## src/rtl/obj_line_walker_if.sv

```systemverilog
// Bus bundle between the OBJ line walker, the OBJ address unit, VRAM and the line buffer.
// The master side is the walker.
interface obj_line_walker_if;
  logic [5:0]  addr_x;
  logic [5:0]  addr_y;
  logic [6:0]  addr_hsize;
  logic [14:0] addr_in;
  logic        vram_req;
  logic [14:0] vram_addr;
  logic        vram_ack;
  logic [15:0] vram_data;
  logic        lb_we;
  logic [7:0]  lb_x;
  logic [7:0]  lb_index;

  modport master (
    output addr_x, addr_y, addr_hsize, vram_req, vram_addr, lb_we, lb_x, lb_index,
    input  addr_in, vram_ack, vram_data
  );
  modport slave (
    input  addr_x, addr_y, addr_hsize, vram_req, vram_addr, lb_we, lb_x, lb_index,
    output addr_in, vram_ack, vram_data
  );
endinterface

```

## src/rtl/obj_line_walker.sv

```systemverilog
// Per-scanline OBJ pixel sequencer: walks one sprite row, fetches VRAM halfwords
// through a one-entry cache and writes opaque on-screen pixels to the line buffer.
module obj_line_walker #(
  parameter int SCREEN_W = 240
) (
  input  logic        clock,
  input  logic        reset,
  input  logic        start,
  input  logic        abort,
  input  logic [8:0]  obj_x,
  input  logic [6:0]  obj_width,
  input  logic [6:0]  obj_height,
  input  logic [5:0]  row,
  input  logic        hflip,
  input  logic        vflip,
  input  logic        palette_mode,
  input  logic [3:0]  palbank,
  obj_line_walker_if.master bus,
  output logic        busy,
  output logic        done
);
  localparam logic [8:0] SW = 9'(SCREEN_W);

  typedef enum logic [2:0] {IDLE, FETCH, REQ, WRITE, DONE} state_t;
  state_t state, state_nx;

  logic [8:0]  ox;
  logic [6:0]  w;
  logic [5:0]  h_m1, r;
  logic        hf, vf, mode;
  logic [3:0]  pb;
  logic [5:0]  col;
  logic        cache_vld, abort_done;
  logic [14:0] cache_addr, vaddr;
  logic [15:0] cache_data;

  logic [5:0] w_m1, ax, ay;
  logic [8:0] sx;
  logic       visible, last, hit, opaque;
  logic [3:0] nib;
  logic [7:0] pix_byte, index;

  always_comb begin
    w_m1     = 6'(w - 7'd1);
    ax       = hf ? (w_m1 - col) : col;
    ay       = vf ? (h_m1 - r) : r;
    sx       = ox + {3'b0, col};
    visible  = sx < SW;
    last     = col == w_m1;
    hit      = cache_vld && (cache_addr == bus.addr_in);
    nib      = cache_data[{ax[1:0], 2'b00} +: 4];
    pix_byte = cache_data[{ax[0], 3'b000} +: 8];
    index    = mode ? pix_byte : {pb, nib};
    opaque   = mode ? |pix_byte : |nib;
  end

  assign bus.addr_x     = ax;
  assign bus.addr_y     = ay;
  assign bus.addr_hsize = {3'b0, w[6:3]};
  assign bus.vram_addr  = vaddr;
  // req drops in the abort cycle itself so the memory side sees no stale request
  assign bus.vram_req   = (state == REQ) && !abort;
  assign bus.lb_we      = (state == WRITE) && opaque;
  assign bus.lb_x       = sx[7:0];
  assign bus.lb_index   = index;
  assign busy           = state != IDLE;
  assign done           = (state == DONE) || abort_done;

  always_comb begin
    state_nx = state;
    unique case (state)
      IDLE:  if (start) state_nx = FETCH;
      FETCH: if (!visible) state_nx = last ? DONE : FETCH;
             else state_nx = hit ? WRITE : REQ;
      REQ:   if (bus.vram_ack) state_nx = WRITE;
      WRITE: state_nx = last ? DONE : FETCH;
      DONE:  state_nx = IDLE;
      default: state_nx = IDLE;
    endcase
    if (abort) state_nx = IDLE;
  end

  always_ff @(posedge clock or posedge reset) begin
    if (reset) begin
      state      <= IDLE;
      ox         <= '0;
      w          <= '0;
      h_m1       <= '0;
      r          <= '0;
      hf         <= 1'b0;
      vf         <= 1'b0;
      mode       <= 1'b0;
      pb         <= '0;
      col        <= '0;
      cache_vld  <= 1'b0;
      cache_addr <= '0;
      cache_data <= '0;
      vaddr      <= '0;
      abort_done <= 1'b0;
    end else begin
      state      <= state_nx;
      abort_done <= abort && (state != IDLE) && (state != DONE);
      if (state == IDLE && start && !abort) begin
        ox        <= obj_x;
        w         <= obj_width;
        h_m1      <= 6'(obj_height - 7'd1);
        r         <= row;
        hf        <= hflip;
        vf        <= vflip;
        mode      <= palette_mode;
        pb        <= palbank;
        col       <= '0;
        cache_vld <= 1'b0;
      end
      if (!abort && !last && (state == WRITE || (state == FETCH && !visible)))
        col <= col + 6'd1;
      if (!abort && state == FETCH && visible && !hit)
        vaddr <= bus.addr_in;
      if (!abort && state == REQ && bus.vram_ack) begin
        cache_data <= bus.vram_data;
        cache_addr <= vaddr;
        cache_vld  <= 1'b1;
      end
    end
  end
endmodule
```

## src/flat_wrapper.sv

```systemverilog
// flat-port wrapper written by rule: the top's interface ports become plain ports
module obj_line_walker_flat 
#(
  parameter int SCREEN_W = 240
)
  (clock, reset, start, abort, obj_x, obj_width, obj_height, row, hflip, vflip, palette_mode, palbank, busy, done, bus_addr_x, bus_addr_y, bus_addr_hsize, bus_vram_req, bus_vram_addr, bus_lb_we, bus_lb_x, bus_lb_index, bus_addr_in, bus_vram_ack, bus_vram_data);
  obj_line_walker_if bus_i ();
  input  logic clock;
  input  logic reset;
  input  logic start;
  input  logic abort;
  input  logic [8:0] obj_x;
  input  logic [6:0] obj_width;
  input  logic [6:0] obj_height;
  input  logic [5:0] row;
  input  logic hflip;
  input  logic vflip;
  input  logic palette_mode;
  input  logic [3:0] palbank;
  output logic busy;
  output logic done;
  output wire logic [$bits(bus_i.addr_x)-1:0] bus_addr_x;
  output wire logic [$bits(bus_i.addr_y)-1:0] bus_addr_y;
  output wire logic [$bits(bus_i.addr_hsize)-1:0] bus_addr_hsize;
  output wire logic [$bits(bus_i.vram_req)-1:0] bus_vram_req;
  output wire logic [$bits(bus_i.vram_addr)-1:0] bus_vram_addr;
  output wire logic [$bits(bus_i.lb_we)-1:0] bus_lb_we;
  output wire logic [$bits(bus_i.lb_x)-1:0] bus_lb_x;
  output wire logic [$bits(bus_i.lb_index)-1:0] bus_lb_index;
  input wire logic [$bits(bus_i.addr_in)-1:0] bus_addr_in;
  input wire logic [$bits(bus_i.vram_ack)-1:0] bus_vram_ack;
  input wire logic [$bits(bus_i.vram_data)-1:0] bus_vram_data;
  assign bus_addr_x = bus_i.addr_x;
  assign bus_addr_y = bus_i.addr_y;
  assign bus_addr_hsize = bus_i.addr_hsize;
  assign bus_vram_req = bus_i.vram_req;
  assign bus_vram_addr = bus_i.vram_addr;
  assign bus_lb_we = bus_i.lb_we;
  assign bus_lb_x = bus_i.lb_x;
  assign bus_lb_index = bus_i.lb_index;
  assign bus_i.addr_in = bus_addr_in;
  assign bus_i.vram_ack = bus_vram_ack;
  assign bus_i.vram_data = bus_vram_data;
  obj_line_walker #(.SCREEN_W(SCREEN_W)) u_core (.clock(clock), .reset(reset), .start(start), .abort(abort), .obj_x(obj_x), .obj_width(obj_width), .obj_height(obj_height), .row(row), .hflip(hflip), .vflip(vflip), .palette_mode(palette_mode), .palbank(palbank), .bus(bus_i), .busy(busy), .done(done));
endmodule
```

## config.mk

```make
export PLATFORM = ihp-sg13g2
export DESIGN_NAME = obj_line_walker_flat
export DESIGN_NICKNAME = d
export VERILOG_FILES = /design/src/rtl/obj_line_walker_if.sv /design/src/rtl/obj_line_walker.sv /design/src/flat_wrapper.sv
export SDC_FILE = /design/constraint.sdc
export NUM_CORES = 1
export LEC_CHECK = 0
export ABC_AREA = 1
export BUFFER_PORTS_ARGS = -buffer_cell sg13g2_buf_2
export CORE_MARGIN = 17
export CORE_UTILIZATION = 55
export DETAILED_ROUTE_END_ITERATION = 7
export HOLD_SLACK_MARGIN = 0.15
export PLACE_DENSITY = 0.89
export SLEW_MARGIN = 5
export SYNTH_ARGS = -nofsm -noshare
export SYNTH_HDL_FRONTEND = slang
export SYNTH_SLANG_ARGS = --single-unit
export TNS_END_PERCENT = 100
```

## constraint.sdc

```tcl
create_clock -name clock -period 3.65 [get_ports clock]
set_input_delay 0.73 -clock clock [delete_from_list [all_inputs] [get_ports clock]]
set_output_delay 0.73 -clock clock [all_outputs]
set_load 0.03 [all_outputs]
```

==> implementation parameters, run 1 <==
Parameter                              Value

Run status
  Status ... complete, but fails checks
  Failing checks ... fanout limit

Clock network
  Post-CTS setup buffer count ... 0
  Clk pin slew, worst setup/hold paths ... about 0.030 ns
  Clock root buffer ... sg13g2_buf_4
  Clock tree from TritonCTS ... built
  Clk Latency, worst-skew pair ... 0.34 ns
  Post-cts hold buffer count ... 0
  Maximum root-to-sink buffer count ... 2
  Number of cells upsized or downsized after cts ... 0
  Depth of the CTS H-tree ... 4
  Number of buffers inserted during clock tree synthesis ... 17
  Count of clock tree sinks ... between 90 and 100

Place
  Number of port buffers ... ~120
  Routability-driven placement congestion ratio ... 0.552
  Worst setup slack after placement ... ~1.4 ns
  DP Wirelength ... around 15000 um

Yosys
  Count of warnings emitted by yosys ... 1
  Average cell area after synthesis ... around 16 sq um
  Fraction of the mapped netlist area in simple logic gates ... about 18%
  Compound-Gate Fraction of Synth Area ... between 10% and 20%
  Register bit count reported by yosys ... 92
  Xor/xnor share of the synthesized area ... a little under 6%
  Cell count after synthesis ... 589
  Netlist area before placement ... slightly above 0.009 sq mm
  Sequential-to-total area share from yosys stat ... 48.4%
  Multiplexer share of the synthesized area ... under 10%
  Number of unique standard cell types used by synthesis ... 28
  Combinational family with the most area after synthesis ... simple AND/OR/NAND/NOR gates

Floorplan
  Tapcells ... 0
  Initial core utilization ... about 58%
  Die footprint ... ~0.027 sq mm
  DIE HEIGHT ... between 150 and 200 um
  Number of cell rows ... 33
  Core area ... about 0.016 sq mm
  Count of pins on the block boundary ... 126
  Width of the die ... 164 um

STA
  Max-fanout violation count ... 1
  Slew at the pin with the worst max-slew slack ... between 0.3 and 0.4 ns
  Part of the cycle the worst path needs ... between 70 and 80%
  Unrepaired setup endpoints after global routing ... no
  Final hold viol count ... 0
  PnR worst setup slack ... 1.02 ns
  Remaining max-slew budget at the tightest pin ... between 80% and 90%
  Maximum operating frequency ... approximately 0.38 GHz
  Final setup viols ... 0
  Final critical path time including I/O delays and setup ... roughly 2.6 ns
  Setup tns final ... 0 ns
  Clock Skew ... 0.00577 ns
  Max Transition Viols Final ... 0

Detailed routing
  Routed Wire Length ... between 15000 and 20000 um
  Count of TritonRoute iterations in the first routing pass ... 4
  Drt drc ... 0
  ANT nets after route ... 0
  Vias ... 4347
  DRT iter0 DRCs ... ~230
  Via density per instance ... 5.90
  Sum of Metal4 wire segment lengths after detailed routing ... ~560 um
  Wire length on Metal2 ... between 9000 and 10000 um
  Routed wl Metal3 ... roughly 7600 um
  Wire per inst ... roughly 25 um

Critical path
  Critical-path maximum fanout ... 7
  Launching point of the worst reg2reg path ... u_core.col[0]
  R2r setup slk ... 1.53 ns
  Startpoint Class ... register
  CP arrival ... around 1.9 ns
  Kind of capture point of the worst setup path ... output pin
  Data required time of the worst path ... between 2 and 3 ns
  Kind of critical path ... register to output pin
  Worst reg2reg path endpoint ... u_core.bus.vram_addr[1]
  Depth of the most critical reg-to-reg path ... 19

Power and ir drop
  VDD IR max ... between 0.005 and 0.006 V
  Sequential group share of total power ... 48.1%
  Leakage component of the power ... 414 nW
  Total power density per cell area ... 389 mW/mm^2
  Internal Pwr Total ... approximately 0.0028 W
  Fraction of power spent switching nets ... 33.7%
  Part of the power in combinational logic ... 37.9%
  Clock network power share ... 14.1%
  Switch Pwr ... 0.00140 W

Global routing
  Initial antenna violation count ... 0
  All-Layer GR Usage ... around 9%
  Maximum number of pins on one net before global-route repair ... 17
  Via count of the first global-routing pass ... 4506
  Global route total overflow ... 0
  Global-route wire length before repair ... between 20000 and 30000 um

Worst hold path
  Hold Path Origin ... u_core.cache_data[15]
  Worst-case hold path end point ... u_core.cache_data[15]
  Hold-critical path depth ... 2
  Worst hold path class ... register to register

Final layout
  Fraction of final layout cells sized beyond drive strength 1 ... between 20% and 30%
  Commonest cells after routing, fill and taps aside ... 121 x sg13g2_buf_2, 92 x sg13g2_dfrbpq_1, 77 x sg13g2_inv_1
  Most frequent standard cell in the layout excluding fill and tap cells ... sg13g2_buf_2
  Number of nets at the end of the flow ... 807
  Growth of design area from synthesis to finish ... 14.7%
  Number of fillers in the final layout ... just under 800
  Antenna diode count ... 0

Job
  Max-cap violation count ... 0
[kinds of logic (layout without fill, tap and decap cells)]
kind of cell / count (synthesis) / after routing
buf+inv: 110 / 256
other cells: 1 / 3
simple gates: 198 / 198
xor+xnor: 38 / 38
mux: 37 / 37
compound gates: 113 / 113
flops: 92 / 92
[synth_stat cells (all sizes together)]
cell     n  area share, %
mux2    37            7.2
xnor2   21            3.3
nand3   18            1.8
nand2b  16            1.6
nor3    12            1.2
xor2    17            2.6
nand2   68            5.7
and2     3           0.29
dfrbpq  92             48
tielo    1          0.078
a21oi   66            6.4
nor2    57            4.4
a22oi    6           0.70
inv     74            4.3
nor2b    8           0.78
a21o     3           0.41
a221oi   3           0.47
buf     36            4.8
nand4   13            1.5
o21ai   35            3.4
or4      1           0.16
nand3b   2           0.27
[critical path, stage by stage, from the launching register on]
cell and delay, ns:
sg13g2_dfrbpq_1 0.23, sg13g2_nor2_1 0.06, sg13g2_inv_1 0.05, sg13g2_nand3_1 0.08
sg13g2_nand2_1 0.14, sg13g2_buf_1 0.18, sg13g2_inv_1 0.16, sg13g2_a21oi_1 0.16
sg13g2_nand3_1 0.12, sg13g2_nor3_1 0.13, sg13g2_nand2b_1 0.10, sg13g2_a21oi_1 0.04
sg13g2_buf_2 0.13
[power by group through the flow]
stage | registers [W] | clock network (W) | logic (W)
floorplan | 0.00202 | 0 | 0.00108
global placement | 0.00199 | 0 | 0.00150
detailed placement | 0.00201 | 0 | 0.00156
CTS | 0.00200 | 0.000600 | 0.00157
global route | 0.00203 | 0.000638 | 0.00171
finish | 0.00200 | 0.000585 | 0.00157
[state kept, by name, summed over array words and instances (netlist names)]
name / flops
u_core.r: 6
u_core.cache_data: 16
u_core.abort_done: 1
u_core.ox: 9
u_core.col: 6
u_core.cache_addr: 15
u_core.mode: 1
u_core.h_m1: 6
u_core.vf: 1
u_core.bus.vram_addr: 15
u_core.w: 7
u_core.cache_vld: 1
u_core.state: 3
u_core.hf: 1
u_core.pb: 4
[per-stage QoR]
stage          power (W)  util [%]  instance area (sq um)  cells  hold slack, ns
2_1_floorplan    0.00310         -                   9330    591           0.269
3_3_place_gp     0.00350      63.5                  10300    716           0.284
3_5_place_dp     0.00357      63.5                  10300    716           0.288
4_1_cts          0.00417      66.1                  10700    737           0.297
5_1_grt          0.00438      66.1                  10700    737           0.316
6_report         0.00416      66.1                  10700    737           0.291
[area by class of cell]
class	instances	area [sq um]	area share, %
sequential	92	4510	42.2
inverter	74	405	3.79
timing repair buffer	161	1390	13.0
tie	3	21.8	0.204
clock buffer	17	392	3.67
multi-input combinational	386	3940	36.9
clock inverter	4	21.8	0.204
[routing by layer]
layer / part of all wire [%] / track usage [%]
Metal4: 3.1 / 0.153
Metal5: 0.017 / 0
Metal2: 55 / 24.1
Metal3: 42 / 13.7
[worst max path at each step]
stage / start / to / slack, ns / cells after the start
after floorplan: reset / u_core.abort_done / 1.12 / 1
after global placement: u_core.w[0] / bus_lb_we / 1.50 / 12
after detailed placement: u_core.w[0] / bus_lb_we / 1.42 / 12
after CTS: u_core.w[0] / bus_lb_we / 1.04 / 12
after global routing: u_core.w[0] / bus_lb_we / 0.81 / 12
final: u_core.w[0] / bus_lb_we / 1.02 / 12
Power figures use the tool's default switching activity.
==> run 2: changes to the inputs <==
==> constraint.sdc (replaced) <==
create_clock -name clock -period 2.8 [get_ports clock]
set_input_delay 0.56 -clock clock [delete_from_list [all_inputs] [get_ports clock]]
set_output_delay 0.56 -clock clock [all_outputs]
set_load 0.03 [all_outputs]
==> run 2 against run 1 <==
Effect of this change: the flow still finishes with violations (fanout limit); count of clock-buffer cells in the layout did not move; global-route usage grew 0.052 points; critical endpoint unchanged; sequential share of layout area decreased by 0.086 points; clock skew about the same; flip-flop and latch count is the same; critical path type unchanged.
==> implementation parameters, run 2 (same netlist as run 1, synthesis figures left out) <==
Parameter                              Value

Detailed routing
  Count of TritonRoute iterations in the first routing pass ... 4
  Routed Wire Length ... 18400 um
  Sum of Metal4 wire segment lengths after detailed routing ... ~650 um
  Routed wl Metal3 ... about 7700 um
  DRT iter0 DRCs ... 256
  Via density per instance ... 5.94
  Drt drc ... 0
  Wire per inst ... between 20 and 25 um
  Vias ... roughly 4400
  ANT nets after route ... 0
  Wire length on Metal2 ... approximately 10000 um
  Max Used Layer ... Metal4

Power and ir drop
  Fraction of power spent switching nets ... between 30% and 40%
  Sequential group share of total power ... 48.2%
  Switch Pwr ... roughly 0.0018 W
  VDD IR max ... 0.00648 V
  Leakage component of the power ... roughly 410 nW
  Clock network power share ... between 10% and 20%
  Part of the power in combinational logic ... between 30 and 40%
  Internal Pwr Total ... approximately 0.0036 W
  Total power density per cell area ... just over 500 mW/mm^2

STA
  Unrepaired setup endpoints after global routing ... no
  Clock Skew ... 0.00562 ns
  Setup tns final ... 0 ns
  Hold slack ... just under 0.3 ns
  Maximum operating frequency ... a little under 0.4 GHz
  Final critical path time including I/O delays and setup ... around 2.5 ns
  Remaining max-slew budget at the tightest pin ... between 80 and 90%
  Final setup viols ... 0
  Max-fanout violation count ... 1
  Max Transition Viols Final ... 0
  Part of the cycle the worst path needs ... 91.0%
  Final hold viol count ... 0
  Slew at the pin with the worst max-slew slack ... 0.322 ns

Worst hold path
  Worst hold path class ... register to register

Place
  Number of port buffers ... 121
  DP Wirelength ... about 15000 um
  Routability-driven placement congestion ratio ... 0.552
  Placed cell count ... about 720

Final layout
  Fraction of final layout cells sized beyond drive strength 1 ... 20.5%
  Most frequent standard cell in the layout excluding fill and tap cells ... sg13g2_buf_2
  Number of nets at the end of the flow ... 810
  Antenna diode count ... 0
  Register Area ... 0.00451 sq mm
  Post-route insts no fill ... 740
  Commonest cells after routing, fill and taps aside ... 121 x sg13g2_buf_2, 92 x sg13g2_dfrbpq_1, 77 x sg13g2_inv_1
  Number of flip-flops under the largest register name ... 16
  Biggest register ... u_core.cache_data
  Growth of design area from synthesis to finish ... 14.9%
  Number of fillers in the final layout ... slightly below 800
  Area occupied by multi-input gates ... between 0.003 and 0.004 sq mm
  Post-layout utilization of the core ... between 60% and 70%

Critical path
  Depth of the most critical reg-to-reg path ... 17
  Data required time of the worst path ... 2.24 ns
  Cell family with most CP delay ... simple AND/OR/NAND/NOR gates
  CP arrival ... 1.99 ns
  Critical-path maximum fanout ... 8
  Worst reg2reg path endpoint ... u_core.col[2]
  CP endpoint ... bus_lb_we
  Cell count along the critical path ... 11
  Kind of critical path ... register to output pin
  Setup crit start ... u_core.w[0]
  Largest incremental delay on the critical path ... around 0.23 ns
  Count of buffer and inverter cells on the critical path ... 3
  Kind of capture point of the worst setup path ... output pin
  Critical-path top delay cell ... sg13g2_dfrbpq_1
  Launching point of the worst reg2reg path ... u_core.col[0]
  Startpoint Class ... register
  R2r setup slk ... approximately 0.66 ns
  Cells along the critical path ... nand2_1 > nand3_1 > nand2_1 > buf_1 > buf_1 > a21oi_1 > nand4_1 > nor3_1 > nand2b_1 > a21oi_1 > buf_2

Floorplan
  Count of pins on the block boundary ... 126
  Tapcells ... 0
  DIE HEIGHT ... between 150 and 200 um
  Core area ... 0.0162 sq mm
  Die footprint ... roughly 0.027 sq mm
  Number of cell rows ... 33
  Width of the die ... ~160 um
  Initial core utilization ... between 50% and 60%

Global routing
  Via count of the first global-routing pass ... between 4000 and 5000
  Maximum number of pins on one net before global-route repair ... 17
  Global-route wire length before repair ... 28900 um
  Initial antenna violation count ... 0
  Global route total overflow ... 0
  All-Layer GR Usage ... 9.24%

Clock network
  Maximum root-to-sink buffer count ... 2
  Post-cts hold buffer count ... 0
  Clock tree from TritonCTS ... built
  Clk pin slew, worst setup/hold paths ... roughly 0.030 ns
  Clock root buffer ... sg13g2_buf_4
  Depth of the CTS H-tree ... 4
  Post-CTS setup buffer count ... 0
  Clk Latency, worst-skew pair ... about 0.33 ns
  Count of clock tree sinks ... between 90 and 100
  Number of buffers inserted during clock tree synthesis ... 17
  Number of cells upsized or downsized after cts ... 0

Run status
  Failing checks ... fanout limit
  Status ... complete, but fails checks

Job
  Max-cap violation count ... 0
## run 2: cell types whose count changed in the layout (fill, tap and decap cells not counted)
cell	before	now
sg13g2_buf_1	40	43
## run 2: power by group through the flow
stage / clock network [W] / registers [W] / logic, W
floorplan: 0 / 0.00264 / 0.00140
global placement: 0 / 0.00259 / 0.00196
detailed placement: 0 / 0.00262 / 0.00204
CTS: 0.000771 / 0.00261 / 0.00205
global route: 0.000822 / 0.00265 / 0.00223
finish: 0.000757 / 0.00261 / 0.00204
## run 2: cell type report
type	count	area share (%)
Sequential cell	92	42.1
Clock buffer	17	3.66
Clock inverter	4	0.203
Multi-Input combinational cell	386	36.9
Inverter	74	3.78
Tie cell	3	0.203
Timing Repair Buffer	164	13.2
## run 2: how the worst min path moves through the flow
stage | cells past startpoint | from | end
floorplan | 2 | u_core.cache_data[12] | u_core.cache_data[12]
global placement | 2 | u_core.cache_data[13] | u_core.cache_data[13]
detailed placement | 2 | u_core.cache_data[14] | u_core.cache_data[14]
CTS | 2 | u_core.cache_data[14] | u_core.cache_data[14]
global route | 2 | u_core.cache_data[13] | u_core.cache_data[13]
finish | 2 | u_core.cache_data[14] | u_core.cache_data[14]
## run 2: per-stage QoR
| stage | power (W) | setup WS [ns] | instance area [sq um] |
|---|---|---|---|
| finish | 0.00540 | 0.252 | 10700 |
| global route | 0.00570 | 0.0266 | 10700 |
| CTS | 0.00543 | 0.256 | 10700 |
| detailed placement | 0.00466 | 0.622 | 10300 |
| global placement | 0.00456 | 0.737 | 10300 |
| floorplan | 0.00404 | 0.444 | 9330 |
## run 2: worst register-to-register path, delay by kind of cell, from the launching register on
family | cells | stage delay (ns)
buffers and inverters | 1 | 0.19
AND/OR/NAND/NOR | 15 | 1.44
flip-flops | 1 | 0.21
AO/OA/AOI/OAI | 1 | 0.18
## run 2: layer usage
| layer | global-route usage (%) | vias to the layer above |
|---|---|---|
| Metal5 | 0 | - |
| Metal4 | 0.322 | 0 |
| Metal3 | 13.6 | 134 |
| Metal2 | 24.3 | 1978 |
| Metal1 | - | 2284 |
